## src/rtl/mod_shift_pkg.sv

```systemverilog
// Shared types and constants for the modular shift-multiplier datapath.
package mod_shift_pkg;

  localparam int DEF_BITWIDTH = 32;
  localparam int DEF_SHIFTW   = 5;

  // Operand error code carried on oErr
  localparam logic ERR_NONE    = 1'b0;
  localparam logic ERR_OPERAND = 1'b1;

  typedef enum logic [1:0] {
    S_IDLE = 2'd0,
    S_RUN  = 2'd1,
    S_DONE = 2'd2
  } state_t;

endpackage

```

## src/rtl/mod_doubler.sv

```systemverilog
// Combinational modular doubling: r = (2*a) mod m, valid for a < m.
// Because a < m, 2a < 2m, so one conditional subtract is enough.
module mod_doubler #(
  parameter int BITWIDTH = 32
) (
  input  logic [BITWIDTH-1:0] a,
  input  logic [BITWIDTH-1:0] m,
  output logic [BITWIDTH-1:0] r
);

  logic [BITWIDTH-1:0] dblLowS;
  logic                dblCarryS;
  logic                geS;

  // The carry out of the shift is the top bit of 2a; the low-word subtract
  // wraps correctly because the true difference always fits in BITWIDTH bits.
  always_comb begin
    dblLowS   = {a[BITWIDTH-2:0], 1'b0};
    dblCarryS = a[BITWIDTH-1];
    geS       = dblCarryS | (dblLowS >= m);
    if (geS) begin
      r = dblLowS - m;
    end else begin
      r = dblLowS;
    end
  end

endmodule

```

## src/rtl/mod_shift_mult.sv

```systemverilog
// Sequential modular power-of-two multiplier: oData = (iData * 2^iShift) mod iMod.
// One modular doubling per enabled cycle, valid/ready handshake on both sides.
module mod_shift_mult
  import mod_shift_pkg::*;
#(
  parameter int BITWIDTH = DEF_BITWIDTH,
  parameter int SHIFTW   = DEF_SHIFTW
) (
  input  logic                iClk,
  input  logic                iRst,
  input  logic                iEn,
  input  logic                iClr,
  input  logic                iValid,
  output logic                oReady,
  input  logic [BITWIDTH-1:0] iData,
  input  logic [BITWIDTH-1:0] iMod,
  input  logic [SHIFTW-1:0]   iShift,
  output logic                oValid,
  input  logic                iReady,
  output logic [BITWIDTH-1:0] oData,
  output logic                oErr
);

  localparam logic [BITWIDTH-1:0] DATA_ZERO = {BITWIDTH{1'b0}};
  localparam logic [SHIFTW-1:0]   CNT_ZERO  = {SHIFTW{1'b0}};
  localparam logic [SHIFTW-1:0]   CNT_ONE   = {{(SHIFTW-1){1'b0}}, 1'b1};

  state_t              stateR, stateNextS;
  logic [BITWIDTH-1:0] accR, accNextS;
  logic [BITWIDTH-1:0] modR, modNextS;
  logic [SHIFTW-1:0]   cntR, cntNextS;
  logic                errR, errNextS;
  logic                validR, validNextS;
  logic                readyR, readyNextS;
  logic [BITWIDTH-1:0] dataR, dataNextS;
  logic [BITWIDTH-1:0] dblS;

  mod_doubler #(.BITWIDTH(BITWIDTH)) uDoubler (
    .a (accR),
    .m (modR),
    .r (dblS)
  );

  // Next-state and next-register values; everything holds unless iEn advances it.
  always_comb begin
    stateNextS = stateR;
    accNextS   = accR;
    modNextS   = modR;
    cntNextS   = cntR;
    errNextS   = errR;
    validNextS = validR;
    readyNextS = readyR;
    dataNextS  = dataR;
    case (stateR)
      S_IDLE: begin
        if (iValid && iEn) begin
          accNextS = iData;
          modNextS = iMod;
          cntNextS = iShift;
          if ((iMod == DATA_ZERO) || (iData >= iMod)) begin
            stateNextS = S_DONE;
            accNextS   = DATA_ZERO;
            errNextS   = ERR_OPERAND;
            dataNextS  = DATA_ZERO;
            validNextS = 1'b1;
            readyNextS = 1'b0;
          end else if (iShift == CNT_ZERO) begin
            stateNextS = S_DONE;
            errNextS   = ERR_NONE;
            dataNextS  = iData;
            validNextS = 1'b1;
            readyNextS = 1'b0;
          end else begin
            stateNextS = S_RUN;
            errNextS   = ERR_NONE;
            readyNextS = 1'b0;
          end
        end else begin
          stateNextS = S_IDLE;
        end
      end
      S_RUN: begin
        if (iEn) begin
          accNextS = dblS;
          cntNextS = cntR - CNT_ONE;
          if (cntR == CNT_ONE) begin
            stateNextS = S_DONE;
            dataNextS  = dblS;
            validNextS = 1'b1;
          end else begin
            stateNextS = S_RUN;
          end
        end else begin
          stateNextS = S_RUN;
        end
      end
      S_DONE: begin
        if (iReady && iEn) begin
          stateNextS = S_IDLE;
          validNextS = 1'b0;
          readyNextS = 1'b1;
        end else begin
          stateNextS = S_DONE;
        end
      end
      default: begin
        stateNextS = S_IDLE;
        errNextS   = ERR_NONE;
        validNextS = 1'b0;
        readyNextS = 1'b1;
      end
    endcase
  end

  // State and datapath registers; clear drops the op but keeps the last result on oData.
  always_ff @(posedge iClk or posedge iRst) begin
    if (iRst) begin
      stateR <= S_IDLE;
      accR   <= DATA_ZERO;
      modR   <= DATA_ZERO;
      cntR   <= CNT_ZERO;
      errR   <= ERR_NONE;
      validR <= 1'b0;
      readyR <= 1'b1;
      dataR  <= DATA_ZERO;
    end else if (iClr) begin
      stateR <= S_IDLE;
      accR   <= DATA_ZERO;
      modR   <= DATA_ZERO;
      cntR   <= CNT_ZERO;
      errR   <= ERR_NONE;
      validR <= 1'b0;
      readyR <= 1'b1;
    end else begin
      stateR <= stateNextS;
      accR   <= accNextS;
      modR   <= modNextS;
      cntR   <= cntNextS;
      errR   <= errNextS;
      validR <= validNextS;
      readyR <= readyNextS;
      dataR  <= dataNextS;
    end
  end

  assign oReady = readyR;
  assign oValid = validR;
  assign oData  = dataR;
  assign oErr   = errR;

endmodule

```

## config.mk

```make
export PLATFORM = ihp-sg13g2
export DESIGN_NAME = mod_shift_mult
export DESIGN_NICKNAME = d
export VERILOG_FILES = /design/src/rtl/mod_shift_pkg.sv /design/src/rtl/mod_doubler.sv /design/src/rtl/mod_shift_mult.sv
export SDC_FILE = /design/constraint.sdc
export NUM_CORES = 1
export LEC_CHECK = 0
export BUFFER_PORTS_ARGS = -buffer_cell sg13g2_buf_2
export CORE_MARGIN = 24
export CORE_UTILIZATION = 65
export CTS_BUF_LIST = sg13g2_buf_8 sg13g2_buf_16
export DETAILED_ROUTE_END_ITERATION = 16
export PLACE_DENSITY_LB_ADDON = 0.3
export SLEW_MARGIN = 30
export SYNTH_ARGS = -nofsm -noshare
export SYNTH_HDL_FRONTEND = slang
export SYNTH_SLANG_ARGS = --single-unit
```

## constraint.sdc

```tcl
create_clock -name iClk -period 3.4 [get_ports iClk]
set_input_delay 0.34 -clock iClk [delete_from_list [all_inputs] [get_ports iClk]]
set_output_delay 0.34 -clock iClk [all_outputs]
set_load 0.01 [all_outputs]
```

## ihp-sg13g2_excerpts/config.mk

```make
# From ihp-sg13g2/config.mk (excerpt)
# A value set with ?= is a default, which the design's own settings replace.
export DONT_USE_CELLS += \
sg13g2_lgcp_1 \
sg13g2_sighold \
sg13g2_slgcp_1 \
sg13g2_dfrbp_2
export IO_PLACER_V ?= Metal2
export IO_PLACER_H ?= Metal3
export CORE_MARGIN ?= 17.5
export PLACE_DENSITY ?= 0.65
export MIN_ROUTING_LAYER    ?= Metal2
export MAX_ROUTING_LAYER    ?= Metal5
```

## ihp-sg13g2_excerpts/tech.lef

```lef
# From ihp-sg13g2/lef/sg13g2_tech.lef (excerpt)
LAYER Metal2
  TYPE ROUTING ;
  DIRECTION VERTICAL ;
  PITCH 0.48 ;
  WIDTH 0.20 ;
END Metal2
LAYER Metal3
  TYPE ROUTING ;
  DIRECTION HORIZONTAL ;
  PITCH 0.42 ;
  WIDTH 0.20 ;
END Metal3
LAYER Metal4
  TYPE ROUTING ;
  DIRECTION VERTICAL ;
  PITCH 0.48 ;
  WIDTH 0.20 ;
END Metal4
LAYER Metal5
  TYPE ROUTING ;
  DIRECTION HORIZONTAL ;
  PITCH 0.42 ;
  WIDTH 0.20 ;
END Metal5
# From ihp-sg13g2/lef/sg13g2_stdcell.lef (excerpt)
SITE CoreSite
  CLASS CORE ;
  SIZE 0.48 BY 3.78 ;
END CoreSite
```

## ihp-sg13g2_excerpts/setRC.tcl

```tcl
# From ihp-sg13g2/setRC.tcl (excerpt)
# Resistance in kohm and capacitance in pF, per um of wire. Final timing uses extracted values instead.
set_layer_rc -layer Metal2 -resistance 2.53519E-03 -capacitance 1.69121E-04
set_layer_rc -layer Metal3 -resistance 1.54329E-03 -capacitance 1.82832E-04
set_layer_rc -layer Metal4 -resistance 6.31424E-04 -capacitance 1.66454E-04
set_layer_rc -layer Metal5 -resistance 6.84051E-04 -capacitance 8.57431E-05
set_wire_rc -signal -resistance 2.07259E-03 -capacitance 1.73072E-04
set_wire_rc -clock -resistance 2.48603E-03 -capacitance 1.44812E-04
```

## ihp-sg13g2_excerpts/cells.lib

```liberty
/* Excerpt of the cell library that the flow read, with its values unchanged. It holds, for a
   selection of cell families, the type with the most instances after synthesis (run 1). Some cells
   of the worst setup path after layout (run 1) are included. Some of that path's arcs have their
   delay table, in full. Everything else is left out. */
/* ihp-sg13g2/lib/sg13g2_stdcell_typ_1p20V_25C.lib */
library (sg13g2_stdcell_typ_1p20V_25C) {
  delay_model : table_lookup;
  capacitive_load_unit (1,pf);
  leakage_power_unit : "1pW";
  time_unit : "1ns";
  voltage_unit : "1V";
  nom_temperature : 25;
  nom_voltage : 1.2;
  operating_conditions (sg13g2_stdcell_typ_1p20V_25C) {
    process : 1;
    temperature : 25;
    voltage : 1.2;
  }
  lu_table_template (TIMING_DELAY_7x7ds1) {
    variable_1 : input_net_transition;
    variable_2 : total_output_net_capacitance;
  }
  cell (sg13g2_dfrbpq_1) {
    area : 48.9888;
    cell_leakage_power : 510.516;
    pin (Q) {
      direction : "output";
      function : "IQ";
    }
    pin (CLK) {
      direction : "input";
      capacitance : 0.00276968;
      rise_capacitance : 0.00296935;
      fall_capacitance : 0.00253673;
    }
    pin (D) {
      direction : "input";
      capacitance : 0.00141962;
      rise_capacitance : 0.00140953;
      fall_capacitance : 0.00142972;
    }
    pin (RESET_B) {
      direction : "input";
      capacitance : 0.00508666;
      rise_capacitance : 0.00509659;
      fall_capacitance : 0.00507838;
    }
    ff (IQ,IQN) {
      clear : "RESET_B'";
      clocked_on : "CLK";
      next_state : "D";
    }
  }
  cell (sg13g2_inv_1) {
    area : 5.4432;
    cell_leakage_power : 63.0032;
    pin (Y) {
      direction : "output";
      function : "!(A)";
    }
    pin (A) {
      direction : "input";
      capacitance : 0.00286745;
      rise_capacitance : 0.0029192;
      fall_capacitance : 0.00281571;
    }
  }
  cell (sg13g2_nand2_1) {
    area : 7.2576;
    cell_leakage_power : 81.2456;
    pin (Y) {
      direction : "output";
      function : "!(A*B)";
    }
    pin (A) {
      direction : "input";
      capacitance : 0.00288593;
      rise_capacitance : 0.00292764;
      fall_capacitance : 0.00284422;
    }
    pin (B) {
      direction : "input";
      capacitance : 0.00297812;
      rise_capacitance : 0.00309603;
      fall_capacitance : 0.0028602;
    }
  }
  cell (sg13g2_nand2_2) {
    area : 10.8864;
    pin (Y) {
      direction : "output";
      function : "!(A*B)";
      timing () {
        related_pin : "A";
        timing_sense : negative_unate;
        timing_type : combinational;
        cell_fall (TIMING_DELAY_7x7ds1) {
          index_1 ("0.0186, 0.0966, 0.174, 0.3294, 0.6408, 1.263, 2.5074");
          index_2 ("0.001, 0.0468, 0.078, 0.1296, 0.216, 0.36, 0.6");
          values ( \
            "0.027759, 0.128487, 0.194985, 0.3049, 0.488909, 0.795165, 1.30555", \
            "0.0486642, 0.169885, 0.237191, 0.347275, 0.531201, 0.837848, 1.34838", \
            "0.0604594, 0.205843, 0.277278, 0.388975, 0.572965, 0.879277, 1.39052", \
            "0.0763355, 0.262417, 0.345925, 0.467489, 0.655471, 0.962134, 1.4726", \
            "0.099341, 0.346731, 0.452737, 0.598365, 0.809961, 1.12933, 1.64114", \
            "0.131764, 0.467953, 0.607116, 0.796369, 1.05556, 1.42464, 1.97195", \
            "0.178595, 0.631576, 0.82412, 1.07624, 1.41814, 1.88283, 2.53313" \
          );
        }
      }
    }
    pin (A) {
      direction : "input";
      capacitance : 0.00559162;
      rise_capacitance : 0.00568422;
      fall_capacitance : 0.00549903;
    }
    pin (B) {
      direction : "input";
      capacitance : 0.00571313;
      rise_capacitance : 0.00595231;
      fall_capacitance : 0.00547395;
    }
  }
  cell (sg13g2_nor4_2) {
    area : 21.7728;
    pin (Y) {
      direction : "output";
      function : "!(A+B+C+D)";
      timing () {
        related_pin : "A";
        timing_sense : negative_unate;
        timing_type : combinational;
        cell_rise (TIMING_DELAY_7x7ds1) {
          index_1 ("0.0186, 0.0966, 0.174, 0.3294, 0.6408, 1.263, 2.5074");
          index_2 ("0.001, 0.0468, 0.078, 0.1296, 0.216, 0.36, 0.6");
          values ( \
            "0.111204, 0.386114, 0.570494, 0.875226, 1.38517, 2.23498, 3.65122", \
            "0.13666, 0.41212, 0.597162, 0.9026, 1.41326, 2.26325, 3.67965", \
            "0.153314, 0.431654, 0.616906, 0.92241, 1.43355, 2.28362, 3.69974", \
            "0.175937, 0.465974, 0.651832, 0.95763, 1.47227, 2.31937, 3.73643", \
            "0.202236, 0.523651, 0.715443, 1.02435, 1.53574, 2.3867, 3.80406", \
            "0.226634, 0.61119, 0.819002, 1.14323, 1.66535, 2.51877, 3.93516", \
            "0.251214, 0.738489, 0.981652, 1.3404, 1.89618, 2.77534, 4.20275" \
          );
        }
      }
    }
    pin (A) {
      direction : "input";
      capacitance : 0.00575888;
      rise_capacitance : 0.00569235;
      fall_capacitance : 0.0058254;
    }
    pin (B) {
      direction : "input";
      capacitance : 0.00571716;
      rise_capacitance : 0.00569981;
      fall_capacitance : 0.0057345;
    }
    pin (C) {
      direction : "input";
      capacitance : 0.00567206;
      rise_capacitance : 0.00570015;
      fall_capacitance : 0.00564397;
    }
    pin (D) {
      direction : "input";
      capacitance : 0.00553397;
      rise_capacitance : 0.00571868;
      fall_capacitance : 0.00534926;
    }
  }
  cell (sg13g2_o21ai_1) {
    area : 9.072;
    cell_leakage_power : 126.64;
    pin (Y) {
      direction : "output";
      function : "!((A1+A2)*B1)";
      timing () {
        related_pin : "A1";
        timing_sense : negative_unate;
        timing_type : combinational;
        cell_fall (TIMING_DELAY_7x7ds1) {
          index_1 ("0.0186, 0.0966, 0.174, 0.3294, 0.6408, 1.263, 2.5074");
          index_2 ("0.001, 0.0234, 0.039, 0.0648, 0.108, 0.18, 0.3");
          values ( \
            "0.0463427, 0.141384, 0.206096, 0.312835, 0.491527, 0.788969, 1.28459", \
            "0.0732122, 0.176555, 0.241735, 0.348663, 0.527427, 0.824863, 1.32033", \
            "0.089886, 0.206298, 0.274053, 0.382101, 0.560917, 0.858647, 1.35448", \
            "0.11147, 0.254549, 0.329951, 0.444608, 0.626838, 0.925009, 1.42063", \
            "0.137592, 0.328458, 0.419869, 0.550991, 0.749079, 1.05726, 1.55546", \
            "0.166737, 0.433131, 0.552685, 0.716619, 0.949946, 1.29328, 1.81636", \
            "0.199399, 0.565233, 0.732938, 0.954609, 1.25187, 1.66783, 2.264" \
          );
        }
      }
    }
    pin (A1) {
      direction : "input";
      capacitance : 0.00337155;
      rise_capacitance : 0.00346418;
      fall_capacitance : 0.00327892;
    }
    pin (A2) {
      direction : "input";
      capacitance : 0.0033406;
      rise_capacitance : 0.00352754;
      fall_capacitance : 0.00315366;
    }
    pin (B1) {
      direction : "input";
      capacitance : 0.00320963;
      rise_capacitance : 0.00329962;
      fall_capacitance : 0.00311964;
    }
  }
}
```

[Word level (Yosys, flattened, before mapping)]
Cells that the tools add are included.
Widths: inputs -> output; s select.
Operators by class
  order comparisons: 2
  mux-type cells: 43
  equality and inequality tests: 14
  reduce and logical (&&, ||, !) cells: 17
  add/sub/neg operators: 2
  bitwise operators: 2
Operators by type and width (count)
  $mux 32: 13
  $pmux 32 s2: 2
  $ge 32x32->1: 2
  $logic_not 32->1: 1
  $sub 32x32->32: 1
  $mux 5: 3
  $ne 3x3->1 const B: 5
  $mux 2: 7
  $mux 1: 13
  $pmux 5 s2: 1
  $ne 2x2->1 const B: 4
  $pmux 1 s3: 2
  $pmux 2 s3: 1
  $reduce_and 3->1: 2
  $reduce_and 6->1: 1
  $reduce_bool 2->1: 3
  $eq 5x1->1 const B: 1
  $logic_not 5->1: 1
  $reduce_and 5->1: 1
  $sub 5x1->5 const B: 1
  $ne 4x4->1 const B: 1
  $reduce_and 2->1: 2
  $reduce_bool 3->1: 1
  $eq 2x1->1 const B: 1
  other kinds (9): 10
Word-level totals
  output and inout bits: 35
  register bits: 106
  logic and storage cells: 88

[Depth between registers and ports, before layout]
Gate-level depths: netlist (run 1).
  depth in word-level cells: 6
  depth in mapped cells: 18

[By module]
From an unflattened synthesis (run 1), not the netlist that was laid out.
Unflattened totals
  cell total of the unflattened synthesis: 996
  area total of the unflattened synthesis: 14038.1 µm²
By module, submodules not included
  mod_shift_mult: area an instance 9997.6 µm², cells an instance 588, instances 1
  mod_doubler: area an instance 4040.5 µm², cells an instance 408, instances 1

[Worst setup path before layout (run 1)]
Ideal clock, no wire load.
  path type: register -> register
  start: reg accR[7]
  end: reg accR[25]
  stages on the path, launching flop included: 18
  period minus slack after synthesis: 2.006 ns
  slack: 1.394 ns
  path buffers: 6
  data arrival time: 1.876 ns
  path through: dfrbpq_1 buf_8 xnor2_1 nand4_1 nor3_1 a21o_1 buf_8 o21ai_1 buf_4 nand3_1 buf_4 a22oi_1 buf_8 or2_1 buf_8 or4_1 and4_1 o21ai_1
Between the ends
  cells in the longest elaborated chain, start to end: 6
  elaborated cells on any way between the ends: 7
Ends and longest elaborated chain
  start: declaration: line mod_shift_mult.sv:29  | logic [BITWIDTH-1:0] accR, accNextS;
  start signal: assignment: line mod_shift_mult.sv:136  | accR <= accNextS;
  $ge 32x32->1: line mod_doubler.sv:20  | geS = dblCarryS | (dblLowS >= m);
  $or 1x1->1: line mod_doubler.sv:20
  $mux 32 (*): line mod_doubler.sv:21  | if (geS) begin
  $mux 32 (*): line mod_shift_mult.sv:83  | if (iEn) begin
  $pmux 32 s2 (*): line mod_shift_mult.sv:54  | case (stateR)
  $mux 32 (*): line mod_shift_mult.sv:126  | end else if (iClr) begin
Every way passes the cells marked *; elsewhere a longest branch is shown, timed or not. The select of a mux whose other input is x is not followed.
A chain may end at the register's enable or synchronous reset.

[Final worst setup path (run 1)]
  start: reg accR[1]
  end: reg accR[1]
Between the ends
  cells in the longest elaborated chain, start to end: 6
Ends and longest elaborated chain (line)
  $ge 32x32->1: mod_doubler.sv:20
  $or 1x1->1: mod_doubler.sv:20
  $mux 32: mod_doubler.sv:21
  $mux 32: mod_shift_mult.sv:83
  $pmux 32 s2: mod_shift_mult.sv:54
  $mux 32: mod_shift_mult.sv:126
No other way between the ends. The select of a mux whose other input is x is not followed.

[Use of the excerpt's cells after synthesis (run 1)]
Instances and area
  o21ai_1: count 123, total area 1115.9 µm²
  dfrbpq_1: count 106, total area 5192.8 µm²
  nand2_1: count 101, total area 733.0 µm²
  inv_1: count 86, total area 468.1 µm²
  nor4_2: count 6, total area 130.6 µm²
  nand2_2: count 2, total area 21.8 µm²
  types not in the excerpt (31): count 650, total area 7153.2 µm²
  total: count 1074, total area 14815.4 µm²

[Cell delays on the worst setup path of the routed design (run 1)]
Loads are pin plus wire capacitance. Wire resistance can move a delay away from a plain table lookup.
Start of the path
  path type: register -> register
  launch clock arrival: 0.3020 ns
Arc by arc
  dfrbpq_1: pins CLK to Q, edges rise to fall, wire delay to the input 0.0000 ns, slew at the input 0.0285 ns, fanout 5, output load 0.0261 pF, arc delay 0.2198 ns
  nor2b_1: pins B_N to Y, edges fall to fall, wire delay to the input 0.0002 ns, slew at the input 0.0856 ns, fanout 1, output load 0.0072 pF, arc delay 0.1028 ns
  nor4_2: pins A to Y, edges fall to rise, wire delay to the input 0.0001 ns, slew at the input 0.0437 ns, fanout 2, output load 0.0114 pF, arc delay 0.1815 ns
  a21o_2: pins B1 to X, edges rise to rise, wire delay to the input 0.0001 ns, slew at the input 0.1533 ns, fanout 3, output load 0.0185 pF, arc delay 0.1389 ns
  nand2_2: pins A to Y, edges rise to fall, wire delay to the input 0.0003 ns, slew at the input 0.0535 ns, fanout 3, output load 0.0159 pF, arc delay 0.0728 ns
  a21o_1: pins A1 to X, edges fall to fall, wire delay to the input 0.0001 ns, slew at the input 0.0723 ns, fanout 6, output load 0.0306 pF, arc delay 0.1931 ns
  o21ai_1: pins A1 to Y, edges fall to rise, wire delay to the input 0.0005 ns, slew at the input 0.1062 ns, fanout 7, output load 0.0353 pF, arc delay 0.3414 ns
  nand3_1: pins B to Y, edges rise to fall, wire delay to the input 0.0004 ns, slew at the input 0.3696 ns, fanout 7, output load 0.0299 pF, arc delay 0.3633 ns
  a22oi_1: pins A1 to Y, edges fall to rise, wire delay to the input 0.0002 ns, slew at the input 0.2952 ns, fanout 4, output load 0.0187 pF, arc delay 0.2486 ns
  buf_1: pins A to X, edges rise to rise, wire delay to the input 0.0003 ns, slew at the input 0.2010 ns, fanout 7, output load 0.0443 pF, arc delay 0.2338 ns
  buf_1: pins A to X, edges rise to rise, wire delay to the input 0.0009 ns, slew at the input 0.1858 ns, fanout 8, output load 0.0676 pF, arc delay 0.2954 ns
  nor3_2: pins A to Y, edges rise to fall, wire delay to the input 0.0020 ns, slew at the input 0.2791 ns, fanout 1, output load 0.0064 pF, arc delay 0.1040 ns
  xor2_1: pins B to X, edges fall to fall, wire delay to the input 0.0001 ns, slew at the input 0.0699 ns, fanout 1, output load 0.0080 pF, arc delay 0.1206 ns
  a22oi_1: pins B1 to Y, edges fall to rise, wire delay to the input 0.0001 ns, slew at the input 0.0751 ns, fanout 2, output load 0.0113 pF, arc delay 0.1419 ns
  o21ai_1: pins A1 to Y, edges rise to fall, wire delay to the input 0.0001 ns, slew at the input 0.1340 ns, fanout 1, output load 0.0043 pF, arc delay 0.0976 ns
At the end point
  data arrival time: 3.1629 ns
  required time: 3.5784 ns
  slack: 0.4155 ns

==> results_dict.tcl, run 1 <==
set metrics [dict create \
    outcome "finished with violations" \
    violations "fanout limit" \
    wl_per_cell_um 28.5 \
    io_buffers 109 \
    wirelength_mm 34.1 \
    syn-num-nets 1149 \
    place_congestion 0.520 \
    post_cts_resized 0 \
    rsz0062_at_grt "false" \
    maxCapViolCount 0 \
    area_growth_pct 8.49 \
    nets 1267 \
    start_kind "flop" \
    powerDensity_nw_per_um2 272 \
    place_inst 1173 \
    clock-sinks 106 \
    post_cts.repair.setup_buffers 0 \
    crit_start "accR[1]" \
    h-tree-depth 4 \
    ir_drop_mv 5.66 \
    start_util 0.667 \
    syn-instance-count 1074 \
    drt-initial-drc-count 577 \
    seqPwrFrac 0.471 \
    p_int_mw 3.17 \
    tightest_slew_ns 0.418 \
    crit_required_ns 3.58 \
    antenna_found_initial 0 \
    cp_max_fo 8 \
    drive_gt1_frac 0.131 \
    min_period_ns 2.98 \
    finalHoldViolations 0 \
    comb_power_share 0.283 \
    synth_area_um2 14800 \
    dp_worst_setup_slack_ns 0.531 \
    p_sw_mw 1.21 \
    instances_no_fill 1196 \
    diodes 0 \
    critical_path.max_stage_delay_ns 0.36 \
    layout_commonest_cell "o21ai_1" \
    worst_clock_skew_ns 0.0210 \
    synthTopCellsByArea "dfrbpq_1 (35%), o21ai_1 (7.5%), a22oi_1 (5.3%)" \
    cts_hold_buf 0 \
    maxSlewHeadroom 0.833 \
    cp.buffers_inverters 2 \
    cp_top_family "compound AO/OA/AOI/OAI gates" \
    fmax_ghz 0.335 \
    cts_tree "built" \
    grt_pass1_wl_mm 53.3 \
    drc 0 \
    drv_fanout 1 \
    vias_per_cell 6.88 \
    synth_cell_types 37 \
    synth.avg_cell_area_um2 13.8 \
    dr.pass1.iters 5 \
    grt_max_degree 17 \
    mostFrequentLayoutCells "o21ai_1 (123), buf_2 (112), dfrbpq_1 (106)" \
    min_period_over_period 0.878 \
    dr_total_vias 8228 \
    p_clk_frac 0.246 \
    cts_buffers 17 \
    die_y_um 199 \
    gr-total-overflow 0 \
    gr-usage-all-layers 0.116 \
    critPathArrivalTime_ns 3.16 \
    clock_path_buffers 2 \
    dieArea_um2 39600 \
    critPathKind "flop to flop" \
    ys_warn_count 1 \
    hold_path_class "primary input to flop" \
    synth_top_area_frac 0.350 \
    swShare 0.276 \
    grt_pass1_vias 8049 \
    clock_latency_ns 0.32 \
    ys_seq_area_frac 0.350 \
    ys_ff_latch 106 \
    setup_ws_ns 0.416 \
    ios 110 \
    p_leak_nw 476 \
    finalSetupViolCount 0 \
    row_count 39 \
    die_x_um 199 \
    detail-route-antenna-nets 0 \
    worstReg2RegStart "accR[1]" \
    cp-end-kind "flop" \
    clk_pin_slew_ns 0.03 \
    cts_root_buf "buf_8" \
    maxSlewViolCount 0 \
    cpMaxStageDelayCell "nand3_1" \
    ys.flop_type "dfrbpq_1" \
    path_cells "nor2b_1, nor4_2, a21o_2, nand2_2, a21o_1, o21ai_1, nand3_1, a22oi_1, buf_1, buf_1, nor3_2, xor2_1, a22oi_1, o21ai_1" \
    synth_top_area_cell "dfrbpq_1" \
    tapCellCount 0 \
    min-delay-start "iMod[13]" \
    tns_ns 0 \
    coreArea_um2 22200 \
    hpwl_mm 27.5 \
]
per-stage QoR:
step / instance area (µm²) / hold WS [ns] / utilization / power (mW)
after detailed placement: 15300 / 0.276 / 0.688 / 3.29
final: 16100 / 0.215 / 0.724 / 4.37
after CTS: 16100 / 0.190 / 0.724 / 4.37
after floorplan: 14800 / 0.270 / - / 3.03
after global placement: 15300 / 0.271 / 0.688 / 3.26
after global routing: 16100 / 0.169 / 0.724 / 4.57
worst paths after layout:
check,endpoint,slack [ns],depth (start not counted)
setup reg to reg,accR[1],0.42,14
hold reg to reg,oData[13],0.28,2
setup / recovery,accR[1],0.42,14
hold / removal,modR[13],0.22,3
max in group asynchronous,modR[18],2.13,6
min in group asynchronous,oErr,0.37,2
Yosys cell counts (all sizes together) (16+ instances only):
library cell  number
o21ai            123
nor2b             45
a21oi             45
a21o              16
buf               89
nor4              25
nor3              36
and3              16
nor2              59
nand2b            51
xnor2             24
nand3             34
xor2              23
inv               86
dfrbpq           106
a221oi            27
and2              21
a22oi             73
nand4             19
nand2            103
power by group through the flow:
stage | logic [mW] | clock network (mW) | registers, mW
2_1_floorplan | 0.983 | 0 | 2.05
3_3_place_gp | 1.19 | 0 | 2.07
3_5_place_dp | 1.21 | 0 | 2.07
4_1_cts | 1.23 | 1.08 | 2.06
5_1_grt | 1.36 | 1.13 | 2.08
6_report | 1.24 | 1.08 | 2.06
worst register-to-register path: cells and delay by family, from the launching register on:
family                 cells  stage delay (ns)
AO/OA/AOI/OAI              6             1.16
AND/OR/NAND/NOR            5             0.82
buffers and inverters      2             0.53
flip-flops                 1             0.22
XOR/XNOR                   1             0.12
final cells by class:
cell class	instances	area [µm²]
Inverter	86	468
Multi-Input combinational cell	793	8070
Clock buffer	17	749
Sequential cell	106	5190
Timing Repair Buffer	188	1570
Clock inverter	6	32.7
Fill cell	1055	6140
per-layer routing:
metal,up-vias,GRT usage,wire length (µm)
Metal1,4062,-,-
Metal2,3814,0.289,16600
Metal3,341,0.182,15100
Metal4,11,0.00439,2270
Metal5,-,0,137
sequential cells by signal (all words and copies together) (netlist names):
register and cells:
accR 32, modR 32, oData 32, cntR 5, stateR 2, oErr 1, oReady 1, oValid 1
cell families (layout without fill, tap and decap cells):
family                    Yosys count  after routing  synth area share
AOI/OAI and AO/OA                 284            284             0.197
DFF                               106            106             0.350
muxes                              11             11            0.0135
buffers and inverters             175            297             0.105
and+or+nand+nor                   451            451             0.288
xor gates and xnor gates           47             47            0.0460
(Power assumes the default switching activity.)
==> run 2: changes to the inputs <==
--- a/config.mk
+++ b/config.mk
@@ -6,12 +6,14 @@
 export NUM_CORES = 1
 export LEC_CHECK = 0
 export BUFFER_PORTS_ARGS = -buffer_cell sg13g2_buf_2
+export CAP_MARGIN = 10
 export CORE_MARGIN = 24
-export CORE_UTILIZATION = 65
+export CORE_UTILIZATION = 64
 export CTS_BUF_LIST = sg13g2_buf_8 sg13g2_buf_16
 export DETAILED_ROUTE_END_ITERATION = 16
 export PLACE_DENSITY_LB_ADDON = 0.3
 export SLEW_MARGIN = 30
 export SYNTH_ARGS = -nofsm -noshare
 export SYNTH_HDL_FRONTEND = slang
+export SYNTH_HIERARCHICAL = 1
 export SYNTH_SLANG_ARGS = --single-unit
==> results_dict.tcl, run 2 <==
set metrics [dict create \
    antenna_found_initial 0 \
    nets 1209 \
    synth-simple-area-share 0.227 \
    timing.rr.end "oData[28]" \
    drc 0 \
    violations "fanout limit" \
    powerDensity_nw_per_um2 284 \
    p_leak_nw 438 \
    ios 110 \
    min_period_ns 2.81 \
    setup_ws_ns 0.586 \
    layout_commonest_cell "buf_2" \
    stdcell_area_um2 15700 \
    finalSetupViolCount 0 \
    vias_per_cell 6.52 \
    wl_per_cell_um 27.1 \
    cts_root_buf "buf_8" \
    worst_clock_skew_ns 0.0144 \
    multi_input_area_um2 7750 \
    dp_worst_setup_slack_ns 0.747 \
    hpwl_mm 24.5 \
    row_count 38 \
    maxSlewHeadroom 0.805 \
    synth_area_um2 14000 \
    synth.avg_cell_area_um2 14.1 \
    min_period_over_period 0.828 \
    ys_seq_area_frac 0.370 \
    seq_area_um2 5190 \
    synthXorXnorAreaFrac 0.0765 \
    hold-path-cell-count 2 \
    wl_metal3_mm 13.8 \
    drive_gt1_frac 0.128 \
    wirelength_mm 30.9 \
    critPathArrivalTime_ns 3.00 \
    finalHoldViolations 0 \
    synth_top_area_cell "dfrbpq_1" \
    ys.flop_type "dfrbpq_1" \
    synthMuxAreaShare 0.0439 \
    syn-num-nets 1071 \
    diodes 0 \
    synth_common_cells "dfrbpq_1 (106), o21ai_1 (91), inv_1 (87), nand2_1 (86), a21oi_1 (73)" \
    drv_fanout 1 \
    syn-instance-count 996 \
    tns_ns 0 \
    rsz0062_at_grt "false" \
    io_buffers 109 \
    rrSetupSlack_ns 0.59 \
    postPlaceCellArea_um2 14900 \
    crit_required_ns 3.59 \
    n_fill_cell 1030 \
    cp-end-kind "flop" \
    critPathKind "flop to flop" \
    area_growth_pct 11.6 \
    min-delay-start "iClr" \
    start_util 0.661 \
    h-tree-depth 4 \
    dr.pass1.iters 5 \
    post_cts_resized 0 \
    grt_pass1_wl_mm 48.0 \
    synth_top_area_frac 0.370 \
    worstReg2RegStart "modR[0]" \
    dr_total_vias 7422 \
    fmax_ghz 0.355 \
    maxCapViolCount 0 \
    clock_latency_ns 0.31 \
    cts_hold_buf 0 \
    clock_path_buffers 2 \
    gr-total-overflow 0 \
    clock-sinks 106 \
    ir_drop_mv 5.24 \
    start_kind "flop" \
    maxSlewViolCount 0 \
    cts_buffers 17 \
    clk_pin_slew_ns 0.03 \
    coreArea_um2 21200 \
    cts_tree "built" \
    cp_max_fo 7 \
    outcome "finished with violations" \
    drt-initial-drc-count 532 \
    synth_compound_area_frac 0.204 \
    tapCellCount 0 \
    post_cts.repair.setup_buffers 0 \
    dieArea_um2 38500 \
    yosysMostFrequentCell "dfrbpq_1" \
    die_x_um 196 \
    grt_max_degree 17 \
    grt_pass1_vias 7301 \
    tightest_slew_ns 0.490 \
    synth_cell_types 39 \
    ff2ff_path_depth 16 \
    synthTopCellsByArea "dfrbpq_1 (37%), o21ai_1 (5.9%), a21oi_1 (4.7%)" \
    wl_metal4_mm 1.28 \
    min_to "oErr" \
    place_congestion 0.518 \
    hold_path_class "primary input to flop" \
    gr-usage-all-layers 0.106 \
    die_y_um 196 \
    ys_warn_count 4 \
    ys_ff_latch 106 \
    detail-route-antenna-nets 0 \
    synth_comb_area_leader "simple AND/OR/NAND/NOR gates" \
    mostFrequentLayoutCells "buf_2 (111), dfrbpq_1 (106), inv_1 (93)" \
    routedLengthmetal2_mm 15.8 \
]
run 2: cell types whose count changed after synthesis, moves of 18 or more:
cell	change
a21o_1	+21
a21oi_1	+28
a22oi_1	-27
and2_1	+18
mux2_1	+23
nand3_1	-25
o21ai_1	-32
run 2: worst max-delay path by stage:
stage / start / endpoint / slack [ns] / cells past startpoint
floorplan: iRst / accR[0] / 1.03 / 1
global placement: iMod[14] / oData[18] / 0.76 / 11
detailed placement: modR[0] / oData[27] / 0.75 / 16
CTS: modR[0] / oData[28] / 0.61 / 16
global route: modR[0] / oData[13] / 0.36 / 16
finish: modR[0] / oData[28] / 0.59 / 16
run 2: metrics by stage:
stage / total power, mW / hold slack (ns) / instances / util
after global routing: 4.64 / 0.169 / 1138 / 0.738
after detailed placement: 3.36 / 0.287 / 1115 / 0.701
after global placement: 3.34 / 0.291 / 1115 / 0.701
final: 4.44 / 0.205 / 1138 / 0.738
after floorplan: 3.01 / 0.260 / 996 / -
after CTS: 4.44 / 0.193 / 1138 / 0.738
run 2: metal layers:
| layer | vias to the layer above | share of wire | track usage |
|---|---|---|---|
| Metal1 | 3746 | - | - |
| Metal2 | 3450 | 0.51 | 0.265 |
| Metal5 | - | 0 | 0 |
| Metal3 | 226 | 0.45 | 0.170 |
| Metal4 | 0 | 0.042 | 0.000343 |
run 2: power by group:
| group | total (mW) | internal, mW | switching [mW] |
|---|---|---|---|
| sequential | 2.12 | 2.00 | 0.124 |
| combinational | 1.25 | 0.571 | 0.676 |
| clock | 1.08 | 0.710 | 0.366 |
run 2: cells by family (layout without fill, tap and decap cells):
family,Yosys count,in the layout
flops,106,106
compound gates,275,275
buf+inv,142,284
mux,34,34
xor+xnor,74,74
simple gates,365,365
run 2: layout make-up:
class | count | area share
inverters | 89 | 0.0314
repair buffers | 172 | 0.0926
clock inverters | 6 | 0.00209
flip-flops and latches | 106 | 0.332
clock buffers | 17 | 0.0478
multi-input cells | 748 | 0.495
run 2: worst max-delay path, cell delays in order, from the launching register on:
cell and delay, ns:
dfrbpq_1 0.23, nand2b_1 0.11, nand4_1 0.22, a22oi_1 0.23, o21ai_1 0.11, o21ai_1 0.24
a21oi_2 0.20, a221oi_1 0.28, nor4_2 0.11, nor2_2 0.15, buf_2 0.16, buf_1 0.16
nor2_1 0.08, xor2_1 0.11, and2_1 0.09, a21o_1 0.11, mux2_1 0.11
